$ cat src/rtl/text_scan_scheduler.sv
// Digit scan, switch debounce and message sequencing for the 8-digit text display.
// Message changes are committed only on the digit 7->0 wrap, so every frame shows a single message.
module text_scan_scheduler #(
  parameter int SCAN_DIV     = 1000,
  parameter int DWELL_FRAMES = 256,
  parameter int DEBOUNCE     = 16
) (
  input  logic       divided_clk,
  input  logic       reset_n,
  input  logic       auto_en,
  input  logic       switch1,
  input  logic       switch2,
  input  logic       switch3,
  output logic [2:0] msg_sel,
  output logic [2:0] digit_idx,
  output logic [7:0] anode_n,
  output logic       blank,
  output logic       frame_start
);

  localparam int CW = (SCAN_DIV > 1) ? $clog2(SCAN_DIV) : 1;
  localparam int DW = $clog2(DWELL_FRAMES) + 1;
  localparam int BW = $clog2(DEBOUNCE + 1);
  localparam logic [CW-1:0] SCAN_LAST  = CW'(SCAN_DIV - 1);
  localparam logic [DW-1:0] DWELL_LAST = DW'(DWELL_FRAMES - 1);
  localparam logic [BW-1:0] DB_LEN     = BW'(DEBOUNCE);

  typedef enum logic [0:0] {AUTO = 1'b0, MANUAL = 1'b1} state_t;

  function automatic logic [2:0] map_request(input logic [2:0] d);
    case (d)
      3'b100, 3'b010, 3'b001: map_request = d;
      default:                map_request = 3'b000;
    endcase
  endfunction

  function automatic logic [2:0] next_auto(input logic [2:0] m);
    case (m)
      3'b000:  next_auto = 3'b100;
      3'b100:  next_auto = 3'b010;
      3'b010:  next_auto = 3'b001;
      default: next_auto = 3'b000;
    endcase
  endfunction

  logic          running;
  logic [CW-1:0] scan_cnt, scan_nxt;
  logic [2:0]    digit_nxt;
  logic          frame_edge;
  logic [2:0]    sync1, sync2, samp, deb;
  logic [BW-1:0] run_cnt, run_len;
  state_t        state, state_nxt;
  logic [2:0]    pending, pending_nxt;
  logic [DW-1:0] dwell, dwell_nxt;

  // Next scan position; the first edge after reset only arms the counter at digit 0, cycle 0
  always_comb begin
    scan_nxt   = {CW{1'b0}};
    digit_nxt  = 3'd0;
    frame_edge = 1'b0;
    if (!running) begin
      scan_nxt  = {CW{1'b0}};
      digit_nxt = 3'd0;
    end else if (scan_cnt == SCAN_LAST) begin
      scan_nxt   = {CW{1'b0}};
      digit_nxt  = digit_idx + 3'd1;
      frame_edge = (digit_idx == 3'd7);
    end else begin
      scan_nxt  = scan_cnt + CW'(1);
      digit_nxt = digit_idx;
    end
  end

  // Scan counters and registered scan outputs, decoded from the position being entered
  always_ff @(posedge divided_clk or negedge reset_n) begin
    if (!reset_n) begin
      running     <= 1'b0;
      scan_cnt    <= {CW{1'b0}};
      digit_idx   <= 3'd0;
      anode_n     <= 8'hFF;
      blank       <= 1'b1;
      frame_start <= 1'b0;
    end else begin
      running     <= 1'b1;
      scan_cnt    <= scan_nxt;
      digit_idx   <= digit_nxt;
      blank       <= (scan_nxt == {CW{1'b0}});
      anode_n     <= (scan_nxt == {CW{1'b0}}) ? 8'hFF : ~(8'h01 << digit_nxt);
      frame_start <= (scan_nxt == {CW{1'b0}}) && (digit_nxt == 3'd0);
    end
  end

  // Length of the current run of identical synchronized samples, saturating at DEBOUNCE
  always_comb begin
    run_len = BW'(1);
    if (sync2 == samp) begin
      run_len = (run_cnt == DB_LEN) ? run_cnt : run_cnt + BW'(1);
    end else begin
      run_len = BW'(1);
    end
  end

  // Two-flop synchronizer followed by the run-length debouncer
  always_ff @(posedge divided_clk or negedge reset_n) begin
    if (!reset_n) begin
      sync1   <= 3'b000;
      sync2   <= 3'b000;
      samp    <= 3'b000;
      deb     <= 3'b000;
      run_cnt <= {BW{1'b0}};
    end else begin
      sync1   <= {switch1, switch2, switch3};
      sync2   <= sync1;
      samp    <= sync2;
      run_cnt <= run_len;
      if (run_len == DB_LEN) begin
        deb <= sync2;
      end else begin
        deb <= deb;
      end
    end
  end

  // Message FSM; a manual request takes priority over an auto advance due on the same edge
  always_comb begin
    state_nxt   = state;
    pending_nxt = pending;
    dwell_nxt   = dwell;
    case (state)
      AUTO: begin
        if (deb != 3'b000) begin
          state_nxt   = MANUAL;
          pending_nxt = map_request(deb);
        end else if (auto_en && frame_edge) begin
          if (dwell == DWELL_LAST) begin
            dwell_nxt   = {DW{1'b0}};
            pending_nxt = next_auto(pending);
          end else begin
            dwell_nxt = dwell + DW'(1);
          end
        end else begin
          dwell_nxt = dwell;
        end
      end
      MANUAL: begin
        if (deb == 3'b000) begin
          state_nxt   = AUTO;
          pending_nxt = 3'b000;
          dwell_nxt   = {DW{1'b0}};
        end else begin
          pending_nxt = map_request(deb);
        end
      end
      default: begin
        state_nxt   = AUTO;
        pending_nxt = 3'b000;
        dwell_nxt   = {DW{1'b0}};
      end
    endcase
  end

  // FSM state plus frame-boundary commit of the pending message
  always_ff @(posedge divided_clk or negedge reset_n) begin
    if (!reset_n) begin
      state   <= AUTO;
      pending <= 3'b000;
      dwell   <= {DW{1'b0}};
      msg_sel <= 3'b000;
    end else begin
      state   <= state_nxt;
      pending <= pending_nxt;
      dwell   <= dwell_nxt;
      if (frame_edge) begin
        msg_sel <= pending;
      end else begin
        msg_sel <= msg_sel;
      end
    end
  end

endmodule

$ cat config.mk
export PLATFORM = ihp-sg13g2
export DESIGN_NAME = text_scan_scheduler
export DESIGN_NICKNAME = d
export VERILOG_FILES = /design/src/rtl/text_scan_scheduler.sv
export SDC_FILE = /design/constraint.sdc
export NUM_CORES = 1
export LEC_CHECK = 0
export ABC_CLOCK_PERIOD_IN_PS = 2300
export BUFFER_PORTS_ARGS = -buffer_cell sg13g2_buf_2
export CAP_MARGIN = 30
export CORE_UTILIZATION = 50
export CTS_CLUSTER_DIAMETER = 50
export DETAILED_ROUTE_END_ITERATION = 12
export HOLD_SLACK_MARGIN = 0.08
export PLACE_DENSITY_LB_ADDON = 0.1
export SYNTH_ARGS = -nofsm -noshare
export SYNTH_HDL_FRONTEND = slang
export SYNTH_SLANG_ARGS = --single-unit
$ cat constraint.sdc
create_clock -name divided_clk -period 2.3 [get_ports divided_clk]
set_clock_uncertainty 0.2 [all_clocks]
set_input_delay 0 -clock divided_clk [delete_from_list [all_inputs] [get_ports divided_clk]]
set_output_delay 0 -clock divided_clk [all_outputs]
set_load 0.05 [all_outputs]
==> results of run 1 <==
-- state kept, by name (all words and copies together) (netlist names) --
register,count
running,1
msg_sel,3
run_cnt,5
state,1
sync1,3
scan_cnt,10
blank,1
anode_n,8
digit_idx,3
sync2,3
samp,3
frame_start,1
deb,3
pending,3
dwell,9
-- kinds of logic (layout without fill, tap and decap cells) --
group                     count (synthesis)  in the layout  share of synthesized area (%)
other                                     1              1                          0.157
xor gates and xnor gates                 19             19                           5.96
DFF                                      57             57                           60.4
muxes                                    10             10                           3.92
buffers and inverters                    25             95                           3.41
and+or+nand+nor                         112            112                           21.6
AOI/OAI and AO/OA                        21             21                           4.55
-- final timing paths --
kind	startpoint	to	slack, ps	depth (start not counted)
max in group asynchronous	reset_n	scan_cnt[4]	1340	4
min in group asynchronous	reset_n	dwell[4]	200	3
max reg2reg	digit_idx[0]	pending[0]	610	4
max	digit_idx[0]	pending[0]	610	4
min	dwell[8]	dwell[8]	80	2
min reg2reg	dwell[8]	dwell[8]	80	2
-- metrics by stage --
| step | total power, uW | instance area, um^2 |
|---|---|---|
| after floorplan | 1370 | 4630 |
| after global placement | 1390 | 4880 |
| after detailed placement | 1390 | 4880 |
| after CTS | 2230 | 5550 |
| after global routing | 2280 | 5550 |
| final | 2220 | 5550 |
-- timing repair --
item                      CTS  global route
hold endpoints to repair   39             0
hold buffers               15             0
resized for setup           0             0
-- final cells by class --
| cell class | instances | area share (%) |
|---|---|---|
| clock inverter | 7 | 0.686 |
| sequential | 57 | 50.3 |
| timing repair buffer | 50 | 9.68 |
| tie | 1 | 0.131 |
| multi-input combinational | 162 | 30.1 |
| inverter | 21 | 2.06 |
| clock buffer | 17 | 7.06 |
-- where the power goes --
part           switching [uW]  internal, uW
Combinational            28.8          26.4
Sequential               8.92          1330
Clock                     287           532
-- per-layer routing --
metal / share of wire (%) / wire length, um / vias up
Metal5: 0 / 0 / -
Metal3: 41 / 2870 / 23
Metal4: 1.2 / 87 / 0
Metal1: - / - / 1015
Metal2: 58 / 4020 / 827
-- critical path: stages (launching register included) --
cell and delay (ps):
dfrbpq_1 260, nand4_1 310, or4_1 330, o21ai_1 250, mux2_1 220
-- cell usage in the layout, fill, tap and decap left out --
| master | netlist | routed |
|---|---|---|
| dfrbpq_1 | 57 | 57 |
| nor2_1 | 32 | 32 |
| inv_1 | 21 | 28 |
| buf_2 | 0 | 21 |
| nand2_1 | 20 | 20 |
| buf_8 | 0 | 16 |
| dlygate4sd3_1 | 0 | 15 |
| buf_1 | 2 | 14 |
| nand3_1 | 13 | 13 |
| nor3_1 | 13 | 13 |
| xnor2_1 | 12 | 12 |
| nand4_1 | 11 | 11 |
| mux2_1 | 10 | 10 |
| o21ai_1 | 9 | 9 |
| a21oi_1 | 7 | 7 |
| xor2_1 | 7 | 7 |
| and2_1 | 5 | 5 |
| and3_1 | 4 | 4 |
| nor4_1 | 4 | 4 |
| a21o_1 | 4 | 4 |
| and4_1 | 3 | 3 |
| nand2b_1 | 2 | 2 |
| nor2b_1 | 2 | 2 |
| or3_1 | 1 | 1 |
| nor4_2 | 1 | 1 |
| or4_1 | 1 | 1 |
| a221oi_1 | 1 | 1 |
| buf_4 | 2 | 1 |
| tiehi | 1 | 1 |
==> key figures, run 1 <==
Yosys
  – Share of the synthesized area in the top cell type: 60.4%
  – Main synth FF type: dfrbpq_1
  – Syn_nets: 251
  – Synth area leader: dfrbpq_1
  – #FFs+latches synth: 57
  – Count leader, synth: dfrbpq_1
  – Number of synthesis warnings: 1
  – Top post-synthesis cells by count: dfrbpq_1 (57), nor2_1 (32), inv_1 (21), nand2_1 (20)
  – Seq/Total Area, Yosys: 60.4%
  – Top cells by area, synth: dfrbpq_1 (60%), nor2_1 (5.0%), mux2_1 (3.9%)
  – Post-Synthesis Cell Area: 4630 um^2
  – Syn_area_per_cell: 18.9 um^2
  – Post-synthesis cell count: 245
  – Netlist cell types: 26

Floorplan
  – Die Wd: 131 um
  – Initial Utilization: 51.3%
  – Number of top-level pins: 22
  – Die outline height: 131 um
  – Number of cell rows: 25
  – Die area: 17,200 um^2
  – Core area: 9030 um^2
  – Tapcells: 0

Placed design
  – Placed wire-length estimate: 4.92 mm
  – IO Port Bufs: 21
  – Placer Congestion: 0.474
  – Placed Cells: 276
  – Pre-CTS WS: 622 ps

Clock network
  – Worst skew pair latency: 330 ps
  – CTS Buffer Depth: 2
  – Clock sinks: 57
  – Total number of H-tree levels: 4
  – CTS tree: done
  – # Post-CTS Setup Buffers: 0
  – Root Driver: buf_4
  – CTS clk-pin slew, worst paths: 30 ps
  – TritonCTS buffer count: 17

Timing
  – Worst Hold Margin: 78.8 ps
  – Relative slew slack: 85.7%
  – Final Hold Fails: 0
  – Final period util: 73.7%
  – Max-fanout violation count: 1
  – Setup ws final: 605 ps
  – Slew Viols, Final: 0
  – Max Freq: 590 MHz
  – Tmin final: 1690 ps
  – Setup TNS: 0 ps
  – RSZ-0062 raised after global routing: no
  – Setup-failing EPs final: 0
  – Worst-Margin Slew: 358 ps

Global routing
  – GRT busiest layer: Metal2
  – GRT Metal4 Usage: 0%
  – Global-route wire length before repair: 11.9 mm
  – Overall routing resource usage: 6.16%
  – Grt total ovfl: 0
  – Vias in the first global route: 1,959
  – Number of antenna violations at the first check in global routing: 0
  – Largest net degree at the start of global routing: 17
  – Metal2 GRT Util: 16.5%
  – Metal3 Use GR: 9.10%

Finish
  – Ratio of cells with drive above 1 in the final layout: 12.4%
  – Sequential cell area: 2790 um^2
  – Fin util: 61.5%
  – Post-Layout Cell Count: 315
  – Fill count: 464
  – Synth-to-layout area growth: 20.0%
  – Diodes inserted: 0
  – Footprint of the multi-input gates: 1670 um^2
  – Layout net count: 316

Drt
  – DRT Wirelength: 6.98 mm
  – Post-DRT Antenna Nets: 0
  – Remaining DRCs: 0
  – Via count: 1,865
  – Post-DR vias/cell: 5.92
  – DRT Pass-1 Iters: 4
  – DRT iter0 DRCs: 136
  – Routed WL per cell: 22.2 um

Power
  – Static leakage: 0.250 uW
  – Power Dens Cells: 399 nW/um^2
  – Worst VDD drop: 0.00329 V

Setup path
  – CP max FO: 8
  – Data arrival time of the critical path: 1710 ps
  – Kind of critical path: reg2reg
  – Type of element capturing the critical path: register
  – Critical path data required time: 2310 ps
  – Crit path launch type: register

Worst hold path
  – Worst Hold Class: reg2reg

Outcome
  – Status: complete, but fails checks
  – Failing checks: max-fanout violations

Run
  – Max Cap Violations: 0
No activity file was read; power rests on OpenSTA's default activity.
==> inputs of run 2 (changes only) <==
--- a/config.mk
+++ b/config.mk
@@ -5,7 +5,7 @@
 export SDC_FILE = /design/constraint.sdc
 export NUM_CORES = 1
 export LEC_CHECK = 0
-export ABC_CLOCK_PERIOD_IN_PS = 2300
+export ABC_CLOCK_PERIOD_IN_PS = 1800
 export BUFFER_PORTS_ARGS = -buffer_cell sg13g2_buf_2
 export CAP_MARGIN = 30
 export CORE_UTILIZATION = 50
==> constraint.sdc (replaced) <==
create_clock -name divided_clk -period 1.8 [get_ports divided_clk]
set_clock_uncertainty 0.2 [all_clocks]
set_input_delay 0 -clock divided_clk [delete_from_list [all_inputs] [get_ports divided_clk]]
set_output_delay 0 -clock divided_clk [all_outputs]
set_load 0.05 [all_outputs]
==> run 2 against run 1 <==
  * The flow still finishes with violations (max-fanout violations)
  * Via count is 0.75% lower
  * Die area stayed put
  * Sequential cell count stayed put
  * Clock-buffer cell count stayed put
  * Final area is 0.98% higher
  * Worst setup slack worse by 350 ps
  * Utilization is 0.60 points higher
  * Fmax is 9.8% higher
  * Global-route usage is 0.13 points lower
  * Register-to-register slack worse by 350 ps
  * First-iteration DRC count is 14% lower
  * Critical endpoint unchanged
  * Largest cell class unchanged
  * Highest routed layer unchanged
==> key figures, run 2 (same netlist as run 1, synthesis figures left out) <==
Clock network
  – Root Driver: buf_4
  – CTS clk-pin slew, worst paths: 30 ps
  – Clock sinks: 57
  – CTS Buffer Depth: 2
  – CTS tree: done
  – Total number of H-tree levels: 4
  – Worst skew pair latency: 330 ps
  – TritonCTS buffer count: 17

Drt
  – Remaining DRCs: 0
  – Routed WL per cell: 21.3 um
  – Post-DRT Antenna Nets: 0
  – DRT Pass-1 Iters: 4
  – Wire length on Metal3: 2.92 mm
  – DRT Wirelength: 6.81 mm
  – Via count: 1,851
  – DRT iter0 DRCs: 117
  – Metal4 wire length: 124 um
  – Metal2 wire length: 3.77 mm
  – Post-DR vias/cell: 5.78

Timing
  – Max Freq: 648 MHz
  – Max-fanout violation count: 1
  – Final period util: 85.7%
  – Setup-failing EPs final: 0
  – Relative slew slack: 88.4%
  – Slew Viols, Final: 0
  – Tmin final: 1540 ps
  – Setup TNS: 0 ps
  – RSZ-0062 raised after global routing: no
  – Worst-Margin Slew: 292 ps
  – Final Hold Fails: 0

Setup path
  – Kind of critical path: reg2reg
  – Largest stage delay, worst path: 240 ps
  – Worst path slowest cell: and4_1
  – CP top delay family: simple AND/OR/NAND/NOR gates
  – WP buf/inv: 0
  – Type of element capturing the critical path: register
  – CP max FO: 6
  – Crit path launch type: register
  – Critical path data required time: 1810 ps
  – Sequence of cells on the critical path: and4_1 > and3_1 > nand4_1 > o21ai_1 > mux2_1
  – Data arrival time of the critical path: 1560 ps

Outcome
  – Status: complete, but fails checks
  – Failing checks: max-fanout violations

Floorplan
  – Die outline height: 131 um
  – Die area: 17,200 um^2
  – Initial Utilization: 51.3%
  – Die Wd: 131 um
  – Tapcells: 0
  – Number of cell rows: 25
  – Number of top-level pins: 22
  – Core area: 9030 um^2

Power
  – Worst VDD drop: 0.00312 V
  – Sequential Power Share: 60.6%
  – Power Dens Cells: 505 nW/um^2
  – Overall Power: 2830 uW
  – Part of the power in the clock network: 36.9%
  – Gate power share: 2.5%
  – Internal power: 2420 uW
  – Net Switching: 414 uW
  – Static leakage: 0.247 uW
  – Sw Share: 14.6%

Finish
  – Fill count: 464
  – Most common cell after layout, fill and taps aside: dfrbpq_1
  – Most frequent cells in the layout: dfrbpq_1 (57), nor2_1 (32), inv_1 (28), buf_2 (22), nand2_1 (20)
  – Diodes inserted: 0
  – Top flop regs: scan_cnt x10, dwell x9, anode_n x8
  – Layout net count: 321
  – Reg with most FFs: scan_cnt
  – Max FFs per register: 10
  – Ratio of cells with drive above 1 in the final layout: 12.8%
  – Synth-to-layout area growth: 21.1%

Global routing
  – Overall routing resource usage: 6.04%
  – Grt total ovfl: 0
  – Global-route wire length before repair: 11.4 mm
  – Number of antenna violations at the first check in global routing: 0
  – Vias in the first global route: 1,966
  – Largest net degree at the start of global routing: 17

Placed design
  – Placer Congestion: 0.470
  – IO Port Bufs: 21
  – Placed wire-length estimate: 4.79 mm

Worst hold path
  – Worst Hold Class: reg2reg

Run
  – Max Cap Violations: 0
[run 2: changes by cell type in the layout (fill, tap and decap cells not counted), sizes merged]
cell | before | now
buf | 52 | 56
dlygate4sd3 | 15 | 16
[run 2: power by group through the flow]
stage          logic (uW)  registers (uW)  clock network [uW]
3_3_place_gp         52.1            1730                   0
3_5_place_dp         52.2            1730                   0
4_1_cts              72.7            1710                1070
2_1_floorplan        20.6            1730                   0
6_report             71.2            1720                1050
5_1_grt              79.2            1720                1130
[run 2: cell type report]
cell class	instances	area [um^2]	share of cell area (%)
tie cells	1	7.26	0.129
flip-flops and latches	57	2790	49.8
repair buffers	55	591	10.6
inverters	21	114	2.04
multi-input cells	162	1670	29.8
clock inverters	7	38.1	0.680
clock buffers	17	392	6.99
[run 2: what timing repair did]
| item | in CTS | in global routing |
|---|---|---|
| gates resized for setup | 0 | 0 |
| endpoints found under the setup margin | 0 | 0 |
| hold buffers | 16 | 0 |
| setup buffers | 0 | 0 |
| endpoints found under the hold margin | 43 | 0 |
[run 2: stage by stage]
step	worst slack (ps)	area, um^2	util (%)	hold slack [ps]	cells
4_1_cts	268	5600	62.1	114	320
6_report	257	5600	62.1	115	320
5_1_grt	156	5600	62.1	135	320
3_5_place_dp	266	4910	54.4	-108	280
3_3_place_gp	304	4910	54.4	-109	280
2_1_floorplan	143	4630	-	-168	245
[run 2: worst paths after layout]
kind | cells past startpoint | to | slack, ps | from
setup / recovery | 5 | pending[0] | 260 | dwell[2]
hold / removal | 1 | scan_cnt[0] | 120 | scan_cnt[0]
setup reg to reg | 5 | pending[0] | 260 | dwell[2]
hold reg to reg | 1 | scan_cnt[0] | 120 | scan_cnt[0]
max in group asynchronous | 4 | samp[2] | 830 | reset_n
min in group asynchronous | 3 | scan_cnt[8] | 240 | reset_n
[run 2: worst register-to-register path, stage by stage, from the launching register on]
cell	delay, ps
dfrbpq_1	230
and4_1	240
and3_1	200
nand4_1	130
o21ai_1	220
mux2_1	210
[run 2: routing by layer]
| layer | up-vias | GRT usage (%) | part of all wire [%] |
|---|---|---|---|
| Metal5 | - | 0 | 0 |
| Metal4 | 0 | 0.110 | 1.8 |
| Metal3 | 19 | 9.14 | 43 |
| Metal2 | 814 | 15.8 | 55 |
| Metal1 | 1018 | - | - |
==> inputs of run 3 (changes only) <==
--- a/config.mk
+++ b/config.mk
@@ -8,7 +8,9 @@
 export ABC_CLOCK_PERIOD_IN_PS = 1800
 export BUFFER_PORTS_ARGS = -buffer_cell sg13g2_buf_2
 export CAP_MARGIN = 30
-export CORE_UTILIZATION = 50
+export CELL_PAD_IN_SITES_DETAIL_PLACEMENT = 1
+export CELL_PAD_IN_SITES_GLOBAL_PLACEMENT = 1
+export CORE_UTILIZATION = 48
 export CTS_CLUSTER_DIAMETER = 50
 export DETAILED_ROUTE_END_ITERATION = 12
 export HOLD_SLACK_MARGIN = 0.08
==> run 3 against run 2 <==
  * The flow still finishes with violations (max-fanout violations)
  * Sequential power is essentially flat
  * Worst setup slack lost 33 ps
  * Non-clock buffer count fell by 2
  * First-iteration DRC count decreased by 17%
  * Clock power about the same
  * Sequential share of layout area up 0.34 points
  * Routed wire length rose by 12%
  * Combinational power fell by 0.6%
  * Critical path depth shrank 1
  * Critical endpoint is now dwell[0]
  * Largest power group unchanged
  * Highest routed layer unchanged
==> key figures, run 3 (same netlist as run 1, synthesis figures left out) <==
Worst hold path
  – Hold Startpoint: dwell[8]
  – Worst Hold Class: reg2reg
  – Hold Path End: dwell[8]
  – Hold depth: 2

Timing
  – Final Hold Fails: 0
  – Max Freq: 635 MHz
  – Relative slew slack: 84.4%
  – Worst-Margin Slew: 391 ps
  – Max-fanout violation count: 1
  – Setup-failing EPs final: 0
  – Final period util: 87.5%
  – Tmin final: 1580 ps
  – Setup TNS: 0 ps
  – Slew Viols, Final: 0
  – RSZ-0062 raised after global routing: no

Power
  – Overall Power: 2840 uW
  – Power Dens Cells: 510 nW/um^2
  – Worst VDD drop: 0.00313 V
  – Static leakage: 0.236 uW

Finish
  – Reg with most FFs: scan_cnt
  – Ratio of cells with drive above 1 in the final layout: 12.9%
  – Post-Layout Cell Count: 318
  – Synth-to-layout area growth: 20.3%
  – Most frequent cells in the layout: dfrbpq_1 (57), nor2_1 (32), inv_1 (28), buf_2 (23), nand2_1 (20)
  – Top flop regs: scan_cnt x10, dwell x9, anode_n x8
  – Diodes inserted: 0
  – Layout net count: 319
  – Max FFs per register: 10
  – Most common cell after layout, fill and taps aside: dfrbpq_1

Clock network
  – Clock sinks: 57
  – # Post-CTS Setup Buffers: 0
  – Post_cts resized: 0
  – TritonCTS buffer count: 17
  – CTS clk-pin slew, worst paths: 30 ps
  – Total number of H-tree levels: 4
  – Worst skew pair latency: 330 ps
  – Root Driver: buf_4
  – CTS tree: done
  – CTS Buffer Depth: 2

Outcome
  – Failing checks: max-fanout violations
  – Status: complete, but fails checks

Global routing
  – Overall routing resource usage: 6.63%
  – Vias in the first global route: 2,028
  – Global-route wire length before repair: 12.7 mm
  – Grt total ovfl: 0
  – Number of antenna violations at the first check in global routing: 0
  – Largest net degree at the start of global routing: 17

Setup path
  – Worst path slowest cell: nor4_2
  – Largest stage delay, worst path: 400 ps
  – Sequence of cells on the critical path: nand4_1 > nor4_2 > mux2_1 > a21o_1
  – Data arrival time of the critical path: 1590 ps
  – CP max FO: 7
  – R2r setup slk: 220 ps
  – Crit path launch type: register
  – R2r worst-path depth: 4
  – Type of element capturing the critical path: register
  – Reg2reg start: digit_idx[2]
  – R2R Path End: dwell[0]
  – Kind of critical path: reg2reg
  – Critical path data required time: 1810 ps

Placed design
  – Placed wire-length estimate: 5.40 mm
  – IO Port Bufs: 21
  – Placer Congestion: 0.463
  – Placed Cells: 280

Drt
  – DRT iter0 DRCs: 97
  – DRT Wirelength: 7.66 mm
  – Metal2 wire length: 4.38 mm
  – Metal4 wire length: 95 um
  – Via count: 1,929
  – Post-DRT Antenna Nets: 0
  – DRT Pass-1 Iters: 4
  – Post-DR vias/cell: 6.07
  – Wire length on Metal3: 3.18 mm
  – Routed WL per cell: 24.1 um
  – Remaining DRCs: 0

Floorplan
  – Number of cell rows: 25
  – Die area: 17,700 um^2
  – Tapcells: 0
  – Number of top-level pins: 22
  – Initial Utilization: 50.0%
  – Core area: 9250 um^2
  – Die outline height: 133 um
  – Die Wd: 133 um

Run
  – Max Cap Violations: 0
==> run 3: how the worst max path moves through the flow <==
stage                  to         start  cells past startpoint  slack (ps)
2_1_floorplan  pending[2]  digit_idx[1]                      4         140
3_3_place_gp   pending[2]      dwell[2]                      5         290
3_5_place_dp     dwell[0]  digit_idx[2]                      4         240
4_1_cts          dwell[0]  digit_idx[0]                      4         230
5_1_grt          dwell[4]  digit_idx[0]                      5          90
6_report         dwell[0]  digit_idx[2]                      4         220
==> run 3: metrics by stage <==
| stage | hold WS [ps] | worst slack [ps] | utilization (%) | instance area (um^2) |
|---|---|---|---|---|
| floorplan | -168 | 143 | - | 4630 |
| finish | 98.6 | 224 | 60.2 | 5570 |
| CTS | 83.4 | 229 | 60.2 | 5570 |
| detailed placement | -109 | 238 | 53.0 | 4910 |
| global placement | -109 | 294 | 53.0 | 4910 |
| global route | 120 | 90.1 | 60.2 | 5570 |
==> run 3: where the power goes <==
group / total [uW] / switching (uW) / internal (uW)
combinational: 70.8 / 37.6 / 33.1
sequential: 1720 / 12.7 / 1700
clock: 1050 / 372 / 680
total: 2840 / 422 / 2420
==> run 3: repair_timing <==
item / 4_1_cts / 5_1_grt
hold buffers: 14 / 0
setup endpoints to repair: 0 / 0
hold endpoints to repair: 49 / 0
==> run 3: worst max-delay path, delay by kind of cell, from the launching register on <==
family / cells / cell delay (ps)
simple gates: 2 / 640
mux: 1 / 250
flops: 1 / 240
compound gates: 1 / 120
==> run 3: per-layer routing <==
layer | global-route usage (%) | part of all wire, % | vias to the layer above
Metal5 | 0 | 0 | -
Metal1 | - | - | 1019
Metal4 | 0 | 1.2 | 0
Metal2 | 17.3 | 57 | 886
Metal3 | 10.1 | 42 | 24
==> run 3: area by class of cell <==
cell class	instances	area [um^2]
Inverter	21	114
Tie cell	1	7.26
Fill cell	569	3690
Multi-Input combinational cell	162	1670
Clock buffer	17	392
Timing Repair Buffer	53	553
Clock inverter	7	38.1
Sequential cell	57	2790
